===== src/rtl/sparse_pair_issuer_if.sv =====
// rtl/sparse_pair_issuer_if.sv - compressed operand pair in, aligned dp_unit beats out
interface sparse_pair_issuer_if #(
  parameter int DW_DATA = 8,
  parameter int VEC_LEN = 16
);
  logic                       in_vld;
  logic                       in_rdy;
  logic [VEC_LEN-1:0]         in_bmp_a;
  logic [VEC_LEN-1:0]         in_bmp_b;
  logic [VEC_LEN*DW_DATA-1:0] in_val_a;
  logic [VEC_LEN*DW_DATA-1:0] in_val_b;
  logic                       stall;
  logic [DW_DATA-1:0]         out_a;
  logic [DW_DATA-1:0]         out_b;
  logic [1:0]                 out_valid;
  logic                       out_last;
  logic                       busy;

  modport master (
    output in_vld, in_bmp_a, in_bmp_b, in_val_a, in_val_b, stall,
    input  in_rdy, out_a, out_b, out_valid, out_last, busy
  );

  modport slave (
    input  in_vld, in_bmp_a, in_bmp_b, in_val_a, in_val_b, stall,
    output in_rdy, out_a, out_b, out_valid, out_last, busy
  );
endinterface


===== src/rtl/sparse_pair_issuer.sv =====
// rtl/sparse_pair_issuer.sv - walks a sparse bitmap pair and issues aligned (a, b, valid) beats
// Define SPARSE_PAIR_ISSUER_INTERSECT_ONLY_EN to issue only positions where both operands are nonzero.
module sparse_pair_issuer #(
  parameter int DW_DATA = 8,
  parameter int VEC_LEN = 16,
  parameter int IDX_W   = $clog2(VEC_LEN)
) (
  input  logic                clk,
  input  logic                reset_n,
  sparse_pair_issuer_if.slave bus
);
  localparam int PTR_W = IDX_W + 1;

  typedef enum logic {S_IDLE, S_ISSUE} state_t;

  state_t                     state_q, state_d;
  logic [VEC_LEN-1:0]         bmp_a_q, bmp_a_d, bmp_b_q, bmp_b_d, rem_q, rem_d;
  logic [VEC_LEN*DW_DATA-1:0] val_a_q, val_a_d, val_b_q, val_b_d;
  logic                       in_rdy_q, in_rdy_d, busy_q, busy_d, out_last_q, out_last_d;
  logic [1:0]                 out_valid_q, out_valid_d;
  logic [DW_DATA-1:0]         out_a_q, out_a_d, out_b_q, out_b_d;

  logic [IDX_W-1:0]           idx;
  logic [PTR_W-1:0]           ptr_a, ptr_b;
  logic [VEC_LEN-1:0]         rem_next;
  logic                       hit_a, hit_b;

`ifdef SPARSE_PAIR_ISSUER_INTERSECT_ONLY_EN
  // Skipped single-sided positions still consume slots, so derive pointers from the bitmap.
  function automatic logic [PTR_W-1:0] count_below(input logic [VEC_LEN-1:0] bmp,
                                                   input logic [IDX_W-1:0]   pos);
    logic [PTR_W-1:0] n;
    n = '0;
    for (int k = 0; k < VEC_LEN; k++)
      if (k < int'(pos) && bmp[k]) n = n + PTR_W'(1);
    return n;
  endfunction
`else
  logic [PTR_W-1:0]           pa_q, pa_d, pb_q, pb_d;
`endif

  always_comb begin
    state_d     = state_q;
    bmp_a_d     = bmp_a_q;
    bmp_b_d     = bmp_b_q;
    val_a_d     = val_a_q;
    val_b_d     = val_b_q;
    rem_d       = rem_q;
    in_rdy_d    = in_rdy_q;
    busy_d      = busy_q;
    out_valid_d = out_valid_q;
    out_a_d     = out_a_q;
    out_b_d     = out_b_q;
    out_last_d  = out_last_q;
`ifndef SPARSE_PAIR_ISSUER_INTERSECT_ONLY_EN
    pa_d        = pa_q;
    pb_d        = pb_q;
`endif

    idx = '0;
    for (int k = VEC_LEN - 1; k >= 0; k--)
      if (rem_q[k]) idx = IDX_W'(k);
    rem_next = rem_q & ~(VEC_LEN'(1) << idx);
    // An empty walk must not pick up bitmap bit 0 as a hit.
    hit_a    = bmp_a_q[idx] & (|rem_q);
    hit_b    = bmp_b_q[idx] & (|rem_q);

`ifdef SPARSE_PAIR_ISSUER_INTERSECT_ONLY_EN
    ptr_a = count_below(bmp_a_q, idx);
    ptr_b = count_below(bmp_b_q, idx);
`else
    ptr_a = pa_q;
    ptr_b = pb_q;
`endif

    case (state_q)
      S_IDLE: begin
        if (!bus.stall) begin
          out_valid_d = 2'b00;
          out_a_d     = '0;
          out_b_d     = '0;
          out_last_d  = 1'b0;
        end
        if (bus.in_vld && in_rdy_q) begin
          bmp_a_d  = bus.in_bmp_a;
          bmp_b_d  = bus.in_bmp_b;
          val_a_d  = bus.in_val_a;
          val_b_d  = bus.in_val_b;
`ifdef SPARSE_PAIR_ISSUER_INTERSECT_ONLY_EN
          rem_d    = bus.in_bmp_a & bus.in_bmp_b;
`else
          rem_d    = bus.in_bmp_a | bus.in_bmp_b;
          pa_d     = '0;
          pb_d     = '0;
`endif
          state_d  = S_ISSUE;
          in_rdy_d = 1'b0;
          busy_d   = 1'b1;
        end else begin
          in_rdy_d = 1'b1;
        end
      end
      default: begin
        if (!bus.stall) begin
          out_valid_d = {hit_a, hit_b};
          out_a_d     = hit_a ? val_a_q[ptr_a*DW_DATA +: DW_DATA] : '0;
          out_b_d     = hit_b ? val_b_q[ptr_b*DW_DATA +: DW_DATA] : '0;
          out_last_d  = (rem_next == '0);
          rem_d       = rem_next;
`ifndef SPARSE_PAIR_ISSUER_INTERSECT_ONLY_EN
          pa_d        = pa_q + PTR_W'(hit_a);
          pb_d        = pb_q + PTR_W'(hit_b);
`endif
          if (rem_next == '0) begin
            state_d  = S_IDLE;
            in_rdy_d = 1'b1;
            busy_d   = 1'b0;
          end
        end
      end
    endcase
  end

  always_ff @(posedge clk or negedge reset_n) begin
    if (!reset_n) begin
      state_q     <= S_IDLE;
      bmp_a_q     <= '0;
      bmp_b_q     <= '0;
      val_a_q     <= '0;
      val_b_q     <= '0;
      rem_q       <= '0;
      in_rdy_q    <= 1'b0;
      busy_q      <= 1'b0;
      out_valid_q <= 2'b00;
      out_a_q     <= '0;
      out_b_q     <= '0;
      out_last_q  <= 1'b0;
`ifndef SPARSE_PAIR_ISSUER_INTERSECT_ONLY_EN
      pa_q        <= '0;
      pb_q        <= '0;
`endif
    end else begin
      state_q     <= state_d;
      bmp_a_q     <= bmp_a_d;
      bmp_b_q     <= bmp_b_d;
      val_a_q     <= val_a_d;
      val_b_q     <= val_b_d;
      rem_q       <= rem_d;
      in_rdy_q    <= in_rdy_d;
      busy_q      <= busy_d;
      out_valid_q <= out_valid_d;
      out_a_q     <= out_a_d;
      out_b_q     <= out_b_d;
      out_last_q  <= out_last_d;
`ifndef SPARSE_PAIR_ISSUER_INTERSECT_ONLY_EN
      pa_q        <= pa_d;
      pb_q        <= pb_d;
`endif
    end
  end

  assign bus.in_rdy    = in_rdy_q;
  assign bus.busy      = busy_q;
  assign bus.out_valid = out_valid_q;
  assign bus.out_a     = out_a_q;
  assign bus.out_b     = out_b_q;
  assign bus.out_last  = out_last_q;
endmodule

===== src/flat_wrapper.sv =====
// flat-port wrapper written by rule: the top's interface ports become plain ports
module sparse_pair_issuer_flat 
#(
  parameter int DW_DATA = 8,
  parameter int VEC_LEN = 16,
  parameter int IDX_W   = $clog2(VEC_LEN)
)
  (clk, reset_n, bus_in_vld, bus_in_bmp_a, bus_in_bmp_b, bus_in_val_a, bus_in_val_b, bus_stall, bus_in_rdy, bus_out_a, bus_out_b, bus_out_valid, bus_out_last, bus_busy);
  sparse_pair_issuer_if #(.DW_DATA(DW_DATA), .VEC_LEN(VEC_LEN)) bus_i ();
  input  logic clk;
  input  logic reset_n;
  input wire logic [$bits(bus_i.in_vld)-1:0] bus_in_vld;
  input wire logic [$bits(bus_i.in_bmp_a)-1:0] bus_in_bmp_a;
  input wire logic [$bits(bus_i.in_bmp_b)-1:0] bus_in_bmp_b;
  input wire logic [$bits(bus_i.in_val_a)-1:0] bus_in_val_a;
  input wire logic [$bits(bus_i.in_val_b)-1:0] bus_in_val_b;
  input wire logic [$bits(bus_i.stall)-1:0] bus_stall;
  output wire logic [$bits(bus_i.in_rdy)-1:0] bus_in_rdy;
  output wire logic [$bits(bus_i.out_a)-1:0] bus_out_a;
  output wire logic [$bits(bus_i.out_b)-1:0] bus_out_b;
  output wire logic [$bits(bus_i.out_valid)-1:0] bus_out_valid;
  output wire logic [$bits(bus_i.out_last)-1:0] bus_out_last;
  output wire logic [$bits(bus_i.busy)-1:0] bus_busy;
  assign bus_i.in_vld = bus_in_vld;
  assign bus_i.in_bmp_a = bus_in_bmp_a;
  assign bus_i.in_bmp_b = bus_in_bmp_b;
  assign bus_i.in_val_a = bus_in_val_a;
  assign bus_i.in_val_b = bus_in_val_b;
  assign bus_i.stall = bus_stall;
  assign bus_in_rdy = bus_i.in_rdy;
  assign bus_out_a = bus_i.out_a;
  assign bus_out_b = bus_i.out_b;
  assign bus_out_valid = bus_i.out_valid;
  assign bus_out_last = bus_i.out_last;
  assign bus_busy = bus_i.busy;
  sparse_pair_issuer #(.DW_DATA(DW_DATA), .VEC_LEN(VEC_LEN), .IDX_W(IDX_W)) u_core (.clk(clk), .reset_n(reset_n), .bus(bus_i));
endmodule

===== config.mk =====
export PLATFORM = asap7
export DESIGN_NAME = sparse_pair_issuer_flat
export DESIGN_NICKNAME = d
export VERILOG_FILES = /design/src/rtl/sparse_pair_issuer_if.sv /design/src/rtl/sparse_pair_issuer.sv /design/src/flat_wrapper.sv
export SDC_FILE = /design/constraint.sdc
export NUM_CORES = 1
export LEC_CHECK = 0
export ABC_CLOCK_PERIOD_IN_PS = 470
export BUFFER_PORTS_ARGS = -buffer_cell BUFx4_ASAP7_75t_R
export CAP_MARGIN = 0
export CORE_ASPECT_RATIO = 0.7
export CORE_MARGIN = 2.5
export CORE_UTILIZATION = 58
export CORNER = TC
export DETAILED_ROUTE_END_ITERATION = 8
export GPL_TIMING_DRIVEN = 0
export PLACE_DENSITY_LB_ADDON = 0.2
export SLEW_MARGIN = 40
export SYNTH_ARGS = -nofsm -noshare
export SYNTH_HDL_FRONTEND = slang
export SYNTH_SLANG_ARGS = --single-unit
export TNS_END_PERCENT = 1

===== constraint.sdc =====
# times in ps, capacitances in fF
create_clock -name clk -period 470 [get_ports clk]
set_clock_uncertainty 10 [all_clocks]
set_input_delay 70.5 -clock clk [delete_from_list [all_inputs] [get_ports clk]]
set_output_delay 70.5 -clock clk [all_outputs]
set_load 2 [all_outputs]

; Yosys cells after proc, flatten, opt, wreduce, memory -nomap -nowiden
; Cells that the tools add are included.
[word_totals]
elab_cells = 89
regBits = 336
input_bits = 292
[classes]
mux = 53
n_reduce_logical = 8
shift = 3
bitwise_logic = 6
order_cmp = 1
n_addsub = 2
n_eq_ne = 2
[ops]
columns = operator, n
row1 = $shiftx A128 B9 Y8, 2
row2 = $mux W4, 16
row3 = $mux W8, 7
row4 = $mux W16, 3
row5 = $mux W5, 5
row6 = $mux W1, 17
row7 = $and A16 B16 Y16, 1
row8 = $logic_not A16 Y1, 1
row9 = $not A16 Y16, 1
row10 = $or A16 B16 Y16, 1
row11 = $reduce_or A16 Y1, 1
row12 = $shl A1 B4 Y16 const A, 1
row13 = $add A5 B1 Y5, 2
row14 = $bmux W1 S4, 2
row15 = $mux W2, 3
row16 = $reduce_and A2 Y1, 3
row17 = $lt A4 B5 Y1 const B, 1
row18 = $ne A2 B2 Y1 const B, 2
row19 = $reduce_and A3 Y1, 1
row20 = $and A1 B1 Y1, 2
row21 = $reduce_bool A2 Y1, 1
row22 = $logic_and A1 B1 Y1, 1
row23 = $not A1 Y1, 1

; Logic depth before layout (Yosys ltp)
; Gate-level depths: netlist of run 1.
[depth]
ltp_word = 23
depth_mapped = 12
ltp_nobuf = 9

; Worst setup path after synthesis of run 1
; No wires, ideal clock.
[synth_path]
path_kind = register to register
startpoint = reg u_core.rem_q[7]
endpoint = reg u_core.pa_q[4]
n_path_buf = 2
arrival_ps = 385.1
path_slack_ps = 53.5
synth_period_minus_slack_ps = 416.5
path_stages_with_launch = 12
path_cell_list = DFFASRHQNx1 > AND2x4 > AOI221x1 > NAND2x2 > OAI21x1 > BUFx6f > AOI211x1 > OA31x2 > AO22x1 > BUFx3 > NAND3x1 > AO221x1
[synth_between]
elab_chain_cells = 14
elab_cells_between_ends = 15
classes_between = 1 x add/sub / 12 x mux / 1 x bitwise / 1 x reduce/logical
[synth_rtl]
columns = element, line_no
row1 = "start, declared", sparse_pair_issuer.sv:17  ; logic [VEC_LEN-1:0] bmp_a_q, bmp_a_d, bmp_b_q, bmp_b_d, rem_q, rem_d;
row2 = "start signal, assigned", sparse_pair_issuer.sv:148  ; rem_q <= rem_d;
row3 = $mux W4 (8 in a row), sparse_pair_issuer.sv:62  ; if (rem_q[k]) idx = IDX_W'(k);
row4 = $bmux W1 S4, sparse_pair_issuer.sv:65  ; hit_a = bmp_a_q[idx] & (|rem_q);
row5 = $mux W1 (implied by the code), sparse_pair_issuer.sv:65
row6 = $and A1 B1 Y1 (*), sparse_pair_issuer.sv:65
row7 = $add A5 B1 Y5 (*), sparse_pair_issuer.sv:111  ; pa_d = pa_q + PTR_W'(hit_a);
row8 = $mux W5 (*), sparse_pair_issuer.sv:104  ; if (!bus.stall) begin
row9 = $mux W5 (*), sparse_pair_issuer.sv:76  ; case (state_q)
row10 = "end signal, assigned", sparse_pair_issuer.sv:156  ; pa_q <= pa_d;
row11 = "end, declared", sparse_pair_issuer.sv:39  ; logic [PTR_W-1:0] pa_q, pa_d, pb_q, pb_d;
; Mark *: on every way between the ends. The rest lies on a longest branch, timed or not. The select of a mux whose other input is x is not followed.
; A chain may end at the register's enable or synchronous reset.

; Worst setup path after layout of run 1
[layout_path]
startpoint = reg u_core.rem_q[5]
endpoint = reg u_core.out_b_q[2] (netlist: u_core.bus.out_b[2])
[layout_between]
elab_chain_cells = 12
elab_cells_between_ends = 13
classes_between = 11 x mux / 1 x bitwise / 1 x reduce/logical
[layout_rtl]
columns = element, line_no
row1 = $mux W4 (6 in a row), sparse_pair_issuer.sv:62
row2 = $bmux W1 S4, sparse_pair_issuer.sv:66  ; hit_b = bmp_b_q[idx] & (|rem_q);
row3 = $mux W1 (implied by the code), sparse_pair_issuer.sv:66
row4 = $and A1 B1 Y1 (*), sparse_pair_issuer.sv:66
row5 = $mux W8 (*), sparse_pair_issuer.sv:107  ; out_b_d = hit_b ? val_b_q[ptr_b*DW_DATA +: DW_DATA] : '0;
row6 = $mux W8 (*), sparse_pair_issuer.sv:104
row7 = $mux W8 (*), sparse_pair_issuer.sv:76
row8 = "end signal, assigned", sparse_pair_issuer.sv:153  ; out_b_q <= out_b_d;
row9 = "end, declared", sparse_pair_issuer.sv:21  ; logic [DW_DATA-1:0] out_a_q, out_a_d, out_b_q, out_b_d;
; Marked as above.

==> results of run 1 <==
==> cells in the final DEF (no fill, tap or decap), types with 24 or more instances in the layout <==
cell type      n
OA211x2      102
BUFx2        339
AND2x2       148
NAND2x1       95
BUFx4        311
INVx1        143
DFFASRHQNx1  336
TIEHIx1      336
AO32x1        24
AO21x1       375
OR3x1         46
NOR2x1       215
AND3x1        31
==> routing by layer <==
| metal | vias to the layer above | global-route usage | part of all wire |
|---|---|---|---|
| M5 | 12 | 0.04877 | 0.065 |
| M1 | 7464 | - | - |
| M2 | 11550 | 0.3212 | 0.29 |
| M7 | - | 0 | 0 |
| M3 | 2550 | 0.2466 | 0.43 |
| M4 | 329 | 0.06653 | 0.21 |
| M6 | 0 | 0 | 0.0014 |
==> where the power goes <==
part / internal [mW] / switching, mW / leakage [nW]
sequential: 1.43 / 0.312 / 57.5
clock: 0.308 / 0.299 / 11.1
combinational: 1.37 / 1.36 / 164
total: 3.10 / 1.97 / 233
==> stage by stage <==
step	std cells	hold WS, ps
after floorplan	2117	39.34
after global placement	2557	48.79
after detailed placement	2561	50.32
after CTS	2799	0.3044
after global routing	2808	4.343
final	2808	9.045
==> worst max-delay path by stage <==
stage | depth (start not counted) | startpoint | end
3_5_place_dp | 11 | u_core.rem_q[7]$_DFFE_PN0P_ | u_core.pa_q[3]$_DFFE_PN0P_
4_1_cts | 11 | u_core.rem_q[7]$_DFFE_PN0P_ | u_core.pa_q[3]$_DFFE_PN0P_
6_report | 11 | u_core.rem_q[5]$_DFFE_PN0P_ | u_core.bus.out_b[2]$_DFFE_PN0N_
2_1_floorplan | 11 | u_core.rem_q[7]$_DFFE_PN0P_ | u_core.pa_q[4]$_DFFE_PN0P_
5_1_grt | 10 | u_core.rem_q[10]$_DFFE_PN0P_ | u_core.pa_q[3]$_DFFE_PN0P_
3_3_place_gp | 11 | u_core.rem_q[7]$_DFFE_PN0P_ | u_core.pa_q[3]$_DFFE_PN0P_
==> state kept, by name, indices dropped and copies added (netlist names), 2 cells and up <==
signal / flops
u_core.rem_q: 16
u_core.pa_q: 5
u_core.bus.out_a: 8
u_core.pb_q: 5
u_core.bus.out_b: 8
u_core.val_a_q: 128
u_core.bmp_a_q: 16
u_core.bus.out_valid: 2
u_core.val_b_q: 128
u_core.bmp_b_q: 16
==> layout make-up <==
| type | instances | area (um^2) | share of cell area |
|---|---|---|---|
| Inverter | 144 | 6.313 | 0.01902 |
| Timing Repair Buffer | 532 | 49.64 | 0.1496 |
| Buffer | 134 | 9.900 | 0.02983 |
| Clock buffer | 25 | 6.765 | 0.02038 |
| Tie cell | 336 | 14.70 | 0.04428 |
| Multi-Input combinational cell | 1167 | 112.7 | 0.3397 |
| Tap cell | 128 | 3.732 | 0.01125 |
| Clock inverter | 6 | 0.7290 | 0.002197 |
| Sequential cell | 336 | 127.4 | 0.3838 |
==> worst min-delay path: cells and delay by family <==
family	cells	cell delay, ps
buffers and inverters	3	65
==> repair_timing <==
item,in CTS,in global routing
setup buffers,0,5
endpoints found under the hold margin,263,4
hold buffers,207,4
endpoints found under the setup margin,0,7
==> cell families after synthesis <==
group                  count (synthesis)  share of synthesized area
AO/OA/AOI/OAI                        605                     0.2455
AND/OR/NAND/NOR                      562                     0.1942
flip-flops                           336                     0.4968
buffers and inverters                278                    0.06324
other                                  1                  0.0001706
==> metrics.txt, run 1 <==
status=completed; WL M4=1.729 mm; WL final=about 8 mm; Cell Area, Synth=256.4 um^2; post-detail-place hpwl=~6.1 mm; I/O pin count=approximately 310; clk sink count=336; Crit Path Max Fanout=10; Max-cap violations=0; delay-heaviest family, CP=compound AO/OA/AOI/OAI gates; die width=~30 um; CP Data Arrival Time=approximately 520 ps; Max VDD drop=around 7700 uV; Crit Path Class=register to register; drt pass-1 iters=6; Cell Chain, Critical Path=AND2x4, AOI221x1, NAND2x2, BUFx2, OA211x2, AOI211x1, OA31x2, AO32x1, BUFx3, AND2x4, AO32x1; CTS root buf=BUFx8; first-pass GRT wire length=between 10 and 15 mm; Synth area leader=DFFASRHQNx1; Final setup viols=0; R2R Path Start=u_core.rem_q[5]$_DFFE_PN0P_; starting density of the core=0.5921; Final Net Count=approximately 3000; Synth area leaders=DFFASRHQNx1 50%, AO21x1 13%, NOR2x1 7.3%; Critical Path RT=525 ps; CP endpoint kind=register; FF-to-FF End=u_core.bus.out_b[2]$_DFFE_PN0N_; largest net degree at the start of global routing=84; TritonCTS clock tree=built; Pwr Total=5.069 mW; most frequent cells after synthesis=375 x AO21x1, 336 x DFFASRHQNx1, 215 x NOR2x1; fmax=approximately 2.2 GHz; Remaining DRCs=0; clock latency on the worst-skew pair=approximately 92 ps; worst r2r path cells=11; FF+latch count, synth=around 340; main flop type after synthesis=DFFASRHQNx1; gr usage total=0.1379; grt ovf=0; r2r setup slk=~9 ps; fin crit period=about 460 ps; GP Congestion=~0.64; Mapped Cells=between 1500 and 2000; slew margin rel.=0.3335; area grow syn2layout=29.46%; M3 WL post-DR=~3.5 mm; actual slew at the worst max-slew pin=213.3 ps; Slew Limit Fails=0; Inserted Clock Buffers=18; post-synth cell types=35; die height=22.59 um; Reg clk slew, reported paths=19 ps; wire per inst=approximately 2.9 um; pwr dens=15270 nW/um^2; vias in the first global route=approximately 20000; critical path launch point type=register; DP Worst Slack=approximately 18 ps; Hold Path Class=input pin to asynchronous set/reset pin; DR vias/cell=between 7 and 8; asr flop ratio synth=1.000; DR iter-0 viols=785; H-tree Lvls=1; placed cell areas=about 310 um^2; Filler cells=between 2000 and 2500; Setup WS post-layout=about 9 ps; n_diodes=0; Post-Layout Inst Area=roughly 330 um^2; clk buf depth=3; post-layout util=0.7665; Leak Pwr=between 200 and 250 nW; Fin Setup TNS=0 ps; Antenna Nets Post-Route=0; Critical Path Max Stage Delay=between 80 and 90 ps; Mean Syn Cell Area=~0.14 um^2; Ys Warns=1; sequential area share after synthesis=0.4968; most frequent cell after synthesis=AO21x1; input/output buffers=about 310; Hold Violations, Final=0; crit share post-route=0.9808; wl on M2=2.341 mm; core area=433.0 um^2; RSZ-0062 raised after global routing=no; Slowest-stage cell, CP=DFFASRHQNx1; FP Rows=64; DR vias=between 20000 and 25000; fraction of layout cells with a size suffix above 1=0.3713; die area=~680 um^2; critical path buffer and inverter count=2; top cell type's share of synthesized area=0.4968
(Power assumes the default switching activity.)
==> run 2, diff against run 1 <==
--- a/config.mk
+++ b/config.mk
@@ -5,6 +5,7 @@
 export SDC_FILE = /design/constraint.sdc
 export NUM_CORES = 1
 export LEC_CHECK = 0
+export ABC_AREA = 1
 export ABC_CLOCK_PERIOD_IN_PS = 470
 export BUFFER_PORTS_ARGS = -buffer_cell BUFx4_ASAP7_75t_R
 export CAP_MARGIN = 0
==> run 2 against run 1 <==
Synthesized cell count is 0.95% lower. Sequential cell count is the same. Global-route usage up 0.19 points. Via count grew 0.27%. Maximum frequency fell by 0.50%. Power fell by 1.1%. Count of clock-buffer cells in the layout rose by 1. Combinational power decreased by 4%. Hold slack worse by 2.8 ps. Die area is 0.64% lower. Register-to-register slack worse by 2 ps.
==> metrics.txt, run 2 <==
status=completed; DP Cell Count=2544 (-0.66%); clock latency on the worst-skew pair=92 ps (about the same); fmax=2.159 GHz (-0.50%); asr flop ratio synth=1.000 (unchanged); vias in the first global route=20030 (+2.2%); Final Net Count=3023 (+2.1%); DR vias=21960 (+0.27%); most frequent cell after synthesis=AO21x1; Max VDD drop=5244 uV (-32%); largest registers=u_core.val_a_q x128, u_core.val_b_q x128; Hold Path Class=input pin to asynchronous set/reset pin; input/output buffers=312 (unchanged); Critical Path RT=537 ps (+12 ps); die height=22.52 um (-0.31%); fin crit period=463.3 ps (+2.295 ps); most frequent cells after synthesis=548 x AO21x1, 336 x DFFASRHQNx1, 329 x NOR2x1; placed cell areas=306.4 um^2 (-0.66%); WL final=8.072 mm (about the same); GP Congestion=0.6349 (-1.0%); post-synth cell types=31 (-11%); Slew Limit Fails=0 (unchanged); drt pass-1 iters=4 (-2); critical path launch point type=register; DR vias/cell=7.652 (-1.9%); I/O pin count=313 (unchanged); r2r setup slk=7 ps (-2 ps); RSZ-0062 raised after global routing=yes; FP Rows=64 (unchanged); H-tree Lvls=1 (unchanged); Synth area leader=DFFASRHQNx1; clk sink count=336 (unchanged); Final setup viols=0 (unchanged); Leak Pwr=231.1 nW (-0.87%); CP endpoint kind=register; Post-Layout Inst Area=335.7 um^2 (+1.2%); first-pass GRT wire length=11.88 mm (+1.6%); clk buf depth=3 (unchanged); post-layout util=0.7787 (+0.01221); FF-to-FF End=u_core.bus.out_a[6]$_DFFE_PN0N_; Worst Hold Slack=6.270 ps (-2.775 ps); largest net degree at the start of global routing=87 (+3.6%); grt ovf=0 (unchanged); Crit Path Class=register to register; wl on M2=2.353 mm (+0.51%); Mapped Cells=1765 (-0.95%); die width=30.03 um (-0.33%); actual slew at the worst max-slew pin=214.4 ps (+1.137 ps); Synth area leaders=DFFASRHQNx1 50%, AO21x1 19%, NOR2x1 11%; top cell type's share of synthesized area=0.5008 (+0.003959); CP Data Arrival Time=531 ps (+15 ps); worst r2r path cells=17 (+6); pwr dens=14940 nW/um^2 (-2.2%); main flop type after synthesis=DFFASRHQNx1; Hold Violations, Final=0 (unchanged); TritonCTS clock tree=built; DR iter-0 viols=567 (-28%); WL M4=1.592 mm (-7.9%); R2R Path Start=u_core.rem_q[13]$_DFFE_PN0P_; CTS root buf=BUFx8; wire per inst=2.813 um (-2.1%); FF+latch count, synth=336 (unchanged); Ys Warns=1 (unchanged); post-detail-place hpwl=5.977 mm (-2.7%); Reg clk slew, reported paths=19 ps (about the same); Inserted Clock Buffers=18 (unchanged); area grow syn2layout=32.00%; crit share post-route=0.9857 (+0.004882); starting density of the core=0.5900 (-0.002135); sequential area share after synthesis=0.5008 (+0.003959); M3 WL post-DR=3.616 mm (+4.5%); slew margin rel.=0.3300 (-0.003553); Crit Path Max Fanout=10 (unchanged); Mean Syn Cell Area=0.1441 um^2 (+0.17%); most common cell after layout, fill and taps aside=AO21x1; n_diodes=0 (unchanged); Layout Cells excl Fill=2870 (+2.2%); core area=431.1 um^2 (-0.43%); Cell Area, Synth=254.3 um^2 (-0.79%); Max-cap violations=0 (unchanged); die area=676.2 um^2 (-0.64%); commonest cells after routing, fill and taps aside=548 x AO21x1, 414 x BUFx2, 336 x DFFASRHQNx1, 336 x TIEHIx1, 328 x NOR2x1; fraction of layout cells with a size suffix above 1=0.3107 (-0.06055); gr usage total=0.1397 (+0.001862); Remaining DRCs=0 (unchanged); Antenna Nets Post-Route=0 (unchanged)
run 2: changes by cell type in the layout (fill, tap and decap cells not counted), sizes merged, moves of 39 or more:
cell | before | now
AND2 | 151 | 23
AO21 | 375 | 548
AOI21 | 7 | 67
BUF | 691 | 767
INV | 149 | 96
NAND2 | 96 | 48
NOR2 | 215 | 330
OA211 | 102 | 16
OAI21 | 17 | 56
run 2: report_power, final:
group / internal, mW / total (mW) / switching (mW)
Sequential: 1.45 / 1.81 / 0.353
Clock: 0.305 / 0.603 / 0.298
Combinational: 1.25 / 2.61 / 1.36
Total: 3.01 / 5.02 / 2.01
run 2: metal layers:
metal / global-route usage / vias up / part of all wire
M7: 0 / - / 0
M6: 0 / 0 / 0.00037
M5: 0.04611 / 2 / 0.063
M4: 0.06573 / 348 / 0.20
M3: 0.2639 / 2505 / 0.45
M2: 0.3136 / 11560 / 0.29
M1: - / 7543 / -
run 2: cells by family (layout without fill, tap and decap cells):
logic type,Yosys count,count (layout),synth area share
AOI/OAI and AO/OA,741,741,0.2771
buffers and inverters,221,863,0.05498
DFF,336,336,0.5008
other,1,336,0.0001720
and+or+nand+nor,466,466,0.1669
run 2: final cells by class:
| cell class | count | area, um^2 |
|---|---|---|
| Inverter | 91 | 4.112 |
| Tie cell | 336 | 14.70 |
| Clock buffer | 26 | 6.765 |
| Sequential cell | 336 | 127.4 |
| Multi-Input combinational cell | 1207 | 113.1 |
| Clock inverter | 5 | 0.4228 |
| Tap cell | 128 | 3.732 |
| Buffer | 130 | 9.900 |
| Timing Repair Buffer | 611 | 55.67 |
| Fill cell | 2003 | 95.38 |
run 2: timing repair:
action | 4_1_cts | 5_1_grt
resized for setup | 0 | 4
hold buffers | 280 | 9
endpoints found under the setup margin | 12 | 20
pin swaps | 1 | 3
setup buffers | 3 | 2
hold endpoints to repair | 302 | 9
run 2: worst max-delay path by stage:
stage / depth (start not counted) / slack [ps] / endpoint / start
global route: 17 / -4 / u_core.bus.out_a[6]$_DFFE_PN0N_ / u_core.rem_q[13]$_DFFE_PN0P_
CTS: 18 / 4 / u_core.pb_q[2]$_DFFE_PN0P_ / u_core.rem_q[13]$_DFFE_PN0P_
global placement: 18 / -10 / u_core.pb_q[2]$_DFFE_PN0P_ / u_core.rem_q[15]$_DFFE_PN0P_
finish: 17 / 7 / u_core.bus.out_a[6]$_DFFE_PN0N_ / u_core.rem_q[13]$_DFFE_PN0P_
floorplan: 19 / 34 / u_core.pb_q[2]$_DFFE_PN0P_ / u_core.rem_q[14]$_DFFE_PN0P_
detailed placement: 18 / -17 / u_core.pb_q[2]$_DFFE_PN0P_ / u_core.rem_q[15]$_DFFE_PN0P_
run 2: metrics by stage:
step           total power, mW  setup TNS (ps)  worst slack, ps
2_1_floorplan            3.820               0            34.20
3_3_place_gp             4.262          -15.98           -10.39
3_5_place_dp             4.300          -62.49           -17.33
4_1_cts                  4.941               0            4.303
5_1_grt                  5.142          -16.70           -4.221
6_report                 5.015               0            6.741
run 2: worst max-delay path, cell delays in order, from the launching register on:
cell	delay [ps]
DFFASRHQNx1	82
OAI21x1	21
AOI21x1	16
OAI21x1	13
AOI21x1	16
OAI21x1	13
AOI21x1	21
OAI21x1	15
BUFx6f	28
BUFx12f	24
NAND3x1	16
AOI21x1	14
OAI21x1	18
AOI21x1	14
OAI21x1	28
NOR2x1	41
NAND2x2	35
OAI22x1	19
==> run 3, diff against run 2 <==
--- a/config.mk
+++ b/config.mk
@@ -5,7 +5,6 @@
 export SDC_FILE = /design/constraint.sdc
 export NUM_CORES = 1
 export LEC_CHECK = 0
-export ABC_AREA = 1
 export ABC_CLOCK_PERIOD_IN_PS = 470
 export BUFFER_PORTS_ARGS = -buffer_cell BUFx4_ASAP7_75t_R
 export CAP_MARGIN = 0
@@ -15,6 +14,7 @@
 export CORNER = TC
 export DETAILED_ROUTE_END_ITERATION = 8
 export GPL_TIMING_DRIVEN = 0
+export HOLD_SLACK_MARGIN = 10.0
 export PLACE_DENSITY_LB_ADDON = 0.2
 export SLEW_MARGIN = 40
 export SYNTH_ARGS = -nofsm -noshare
==> run 3 against run 2 <==
Power grew 1.4%. Sequential cell count is the same. Non-clock buffer count shrank 33. Worst setup slack gained 4.6 ps. First-iteration DRC count grew 42%. Die area grew 0.64%. Global-route usage shrank 0.16 points. Wire length grew 1.6%. Maximum frequency grew 1.0%. Register-to-register slack gained 5 ps. Critical endpoint is now u_core.bus.out_b[2]$_DFFE_PN0N_. Largest power group unchanged.
==> metrics.txt, run 3 (same netlist as run 1, synthesis figures left out) <==
largest registers=u_core.val_a_q x128, u_core.val_b_q x128; Layout Cells excl Fill=2850 (-0.70%); H-tree Lvls=1 (unchanged); Pwr Total=5.086 mW (+1.4%); Slowest-stage cell, CP=DFFASRHQNx1; sw frac=0.3891 (-0.01138); Antenna Nets Post-Route=0 (unchanged); fraction of layout cells with a size suffix above 1=0.3810 (+0.07025); die area=680.6 um^2 (+0.64%); Reg clk slew, reported paths=22 ps (+2 ps); Final Net Count=3003 (-0.66%); I/O pin count=313 (unchanged); Fin Setup TNS=0 ps (unchanged); most common cell after layout, fill and taps aside=BUFx2; Slew Limit Fails=0 (unchanged); CP Data Arrival Time=514 ps (-16 ps); CTS root buf=BUFx8; critical path launch point type=register; crit share post-route=0.9758 (-0.009893); critical path buffer and inverter count=2 (unchanged); DP Worst Slack=18.07 ps (+35.41 ps); Remaining DRCs=0 (unchanged); Final setup viols=0 (unchanged); post-detail-place hpwl=6.145 mm (+2.8%); pwr dens=15190 nW/um^2 (+1.6%); n_diodes=0 (unchanged); Gate power share=0.538 (+0.018); DR vias/cell=7.781 (+1.7%); core area=433.0 um^2 (+0.43%); fin crit period=458.6 ps (-4.650 ps); top sig layer=M6; status=completed; Critical Path RT=526 ps (-12 ps); Crit Path Max Fanout=10 (unchanged); WL M4=1.710 mm (+7.4%); Hold Violations, Final=0 (unchanged); Inserted Clock Buffers=18 (unchanged); largest net degree at the start of global routing=84 (-3.4%); GP Congestion=0.6415 (+1.0%); cell internal pwr=3.107 mW (+3.3%); wl on M2=2.386 mm (+1.4%); DR iter-0 viols=803 (+42%); FP Rows=64 (unchanged); Cell Chain, Critical Path=AND2x4, AOI221x1, NAND2x2, BUFx2, OA211x2, AOI211x1, OA31x2, AO32x1, BUFx3, AND2x4, AO32x1; Filler cells=2026 (+1.1%); Setup WS post-layout=11.39 ps (+4.650 ps); DP Cell Count=2561 (+0.67%); starting density of the core=0.5921 (+0.002135); RSZ-0062 raised after global routing=no; slew margin rel.=0.3470 (+0.01702); vias in the first global route=19690 (-1.7%); grt ovf=0 (unchanged); Critical Path Max Stage Delay=81 ps (about the same); clock power share=0.120 (about the same); M3 WL post-DR=3.558 mm (-1.6%); area grow syn2layout=30.65%; actual slew at the worst max-slew pin=209.0 ps (-5.447 ps); Crit Path Class=register to register; gr usage total=0.1381 (-0.001640); input/output buffers=312 (unchanged); die width=30.13 um (+0.33%); wire per inst=2.877 um (+2.3%); clock latency on the worst-skew pair=92 ps (about the same); clk buf depth=3 (unchanged); drt pass-1 iters=5 (+1); Hold Path Class=input pin to register; WL final=8.199 mm (+1.6%); TritonCTS clock tree=built; Leak Pwr=236.0 nW (+2.1%); Max VDD drop=7670 uV (+46%); first-pass GRT wire length=11.70 mm (-1.5%); delay-heaviest family, CP=compound AO/OA/AOI/OAI gates; die height=22.59 um (+0.31%); clk sink count=336 (unchanged); fmax=2.181 GHz (+1.0%); share of power burned in registers=0.342 (-0.018); Max-cap violations=0 (unchanged); P_sw=1.979 mW (-1.5%); commonest cells after routing, fill and taps aside=381 x BUFx2, 375 x AO21x1, 336 x DFFASRHQNx1, 336 x TIEHIx1, 311 x BUFx4; CP endpoint kind=register; DR vias=22180 (+0.98%)
## run 3: changes by cell type in the layout (fill, tap and decap cells not counted), moves of 17 or more
cell      previous run  this run
AO21x1             548       375
AND2x2              23       148
NOR2x1             328       215
OA211x2             16       102
AOI21x1             67         7
INVx1               84       143
NAND2x1             45        95
OAI21x1             56        17
BUFx2              414       381
AOI211x1             0        17
OR3x1               29        46
## run 3: timing repair
item                                   4_1_cts  5_1_grt
endpoints found under the hold margin      277       31
setup endpoints to repair                    0        7
hold buffers                               222       31
setup buffers                                0        5
## run 3: cell type report
class                      count  area (um^2)  share of cell area
buffer                       134        9.900             0.02956
clock buffer                  25        6.765             0.02020
clock inverter                 6       0.7290            0.002176
inverter                     144        6.313             0.01885
multi-input combinational   1167        112.7              0.3366
sequential                   336        127.4              0.3803
tap                          128        3.732             0.01114
tie                          336        14.70             0.04388
timing repair buffer         574        52.71              0.1574
## run 3: routing by layer
layer / GRT usage / vias up
M1: - / 7548
M2: 0.3200 / 11720
M3: 0.2474 / 2566
M4: 0.06727 / 330
M5: 0.04959 / 8
M6: 0 / 0
M7: 0 / -
## run 3: path summary, 6_finish.rpt
check,cells after the start,slack (ps),start,endpoint
max in group asynchronous,5,307,reset_n,u_core.val_a_q[50]$_DFFE_PN0P_
worst min-delay path,3,12,bus_in_val_a[96],u_core.val_a_q[96]$_DFFE_PN0P_
worst min register to register,1,51,u_core.bus.busy$_DFFE_PN0P_,u_core.bus.busy$_DFFE_PN0P_
worst max register to register,11,11,u_core.rem_q[5]$_DFFE_PN0P_,u_core.bus.out_b[2]$_DFFE_PN0N_
worst max-delay path,11,11,u_core.rem_q[5]$_DFFE_PN0P_,u_core.bus.out_b[2]$_DFFE_PN0N_
min in group asynchronous,4,24,reset_n,u_core.val_b_q[66]$_DFFE_PN0P_
## run 3: power groups by stage
stage | logic (mW) | registers [mW] | clock network, mW
3_5_place_dp | 2.62 | 1.75 | 0
6_report | 2.74 | 1.74 | 0.611
2_1_floorplan | 2.17 | 1.69 | 0
5_1_grt | 2.83 | 1.76 | 0.630
3_3_place_gp | 2.57 | 1.75 | 0
4_1_cts | 2.66 | 1.73 | 0.606
## run 3: per-stage QoR
| stage | cell area, um^2 | hold WS [ps] | utilization |
|---|---|---|---|
| floorplan | 271.0 | 39.34 | - |
| global placement | 306.6 | 48.79 | 0.7081 |
| detailed placement | 308.5 | 50.32 | 0.7125 |
| CTS | 332.2 | 10.01 | 0.7674 |
| global route | 334.9 | 9.651 | 0.7736 |
| finish | 334.9 | 11.73 | 0.7736 |
## run 3: worst min-delay path, stage by stage
cell and delay (ps):
BUFx2 15, BUFx4 24, AO21x1 21
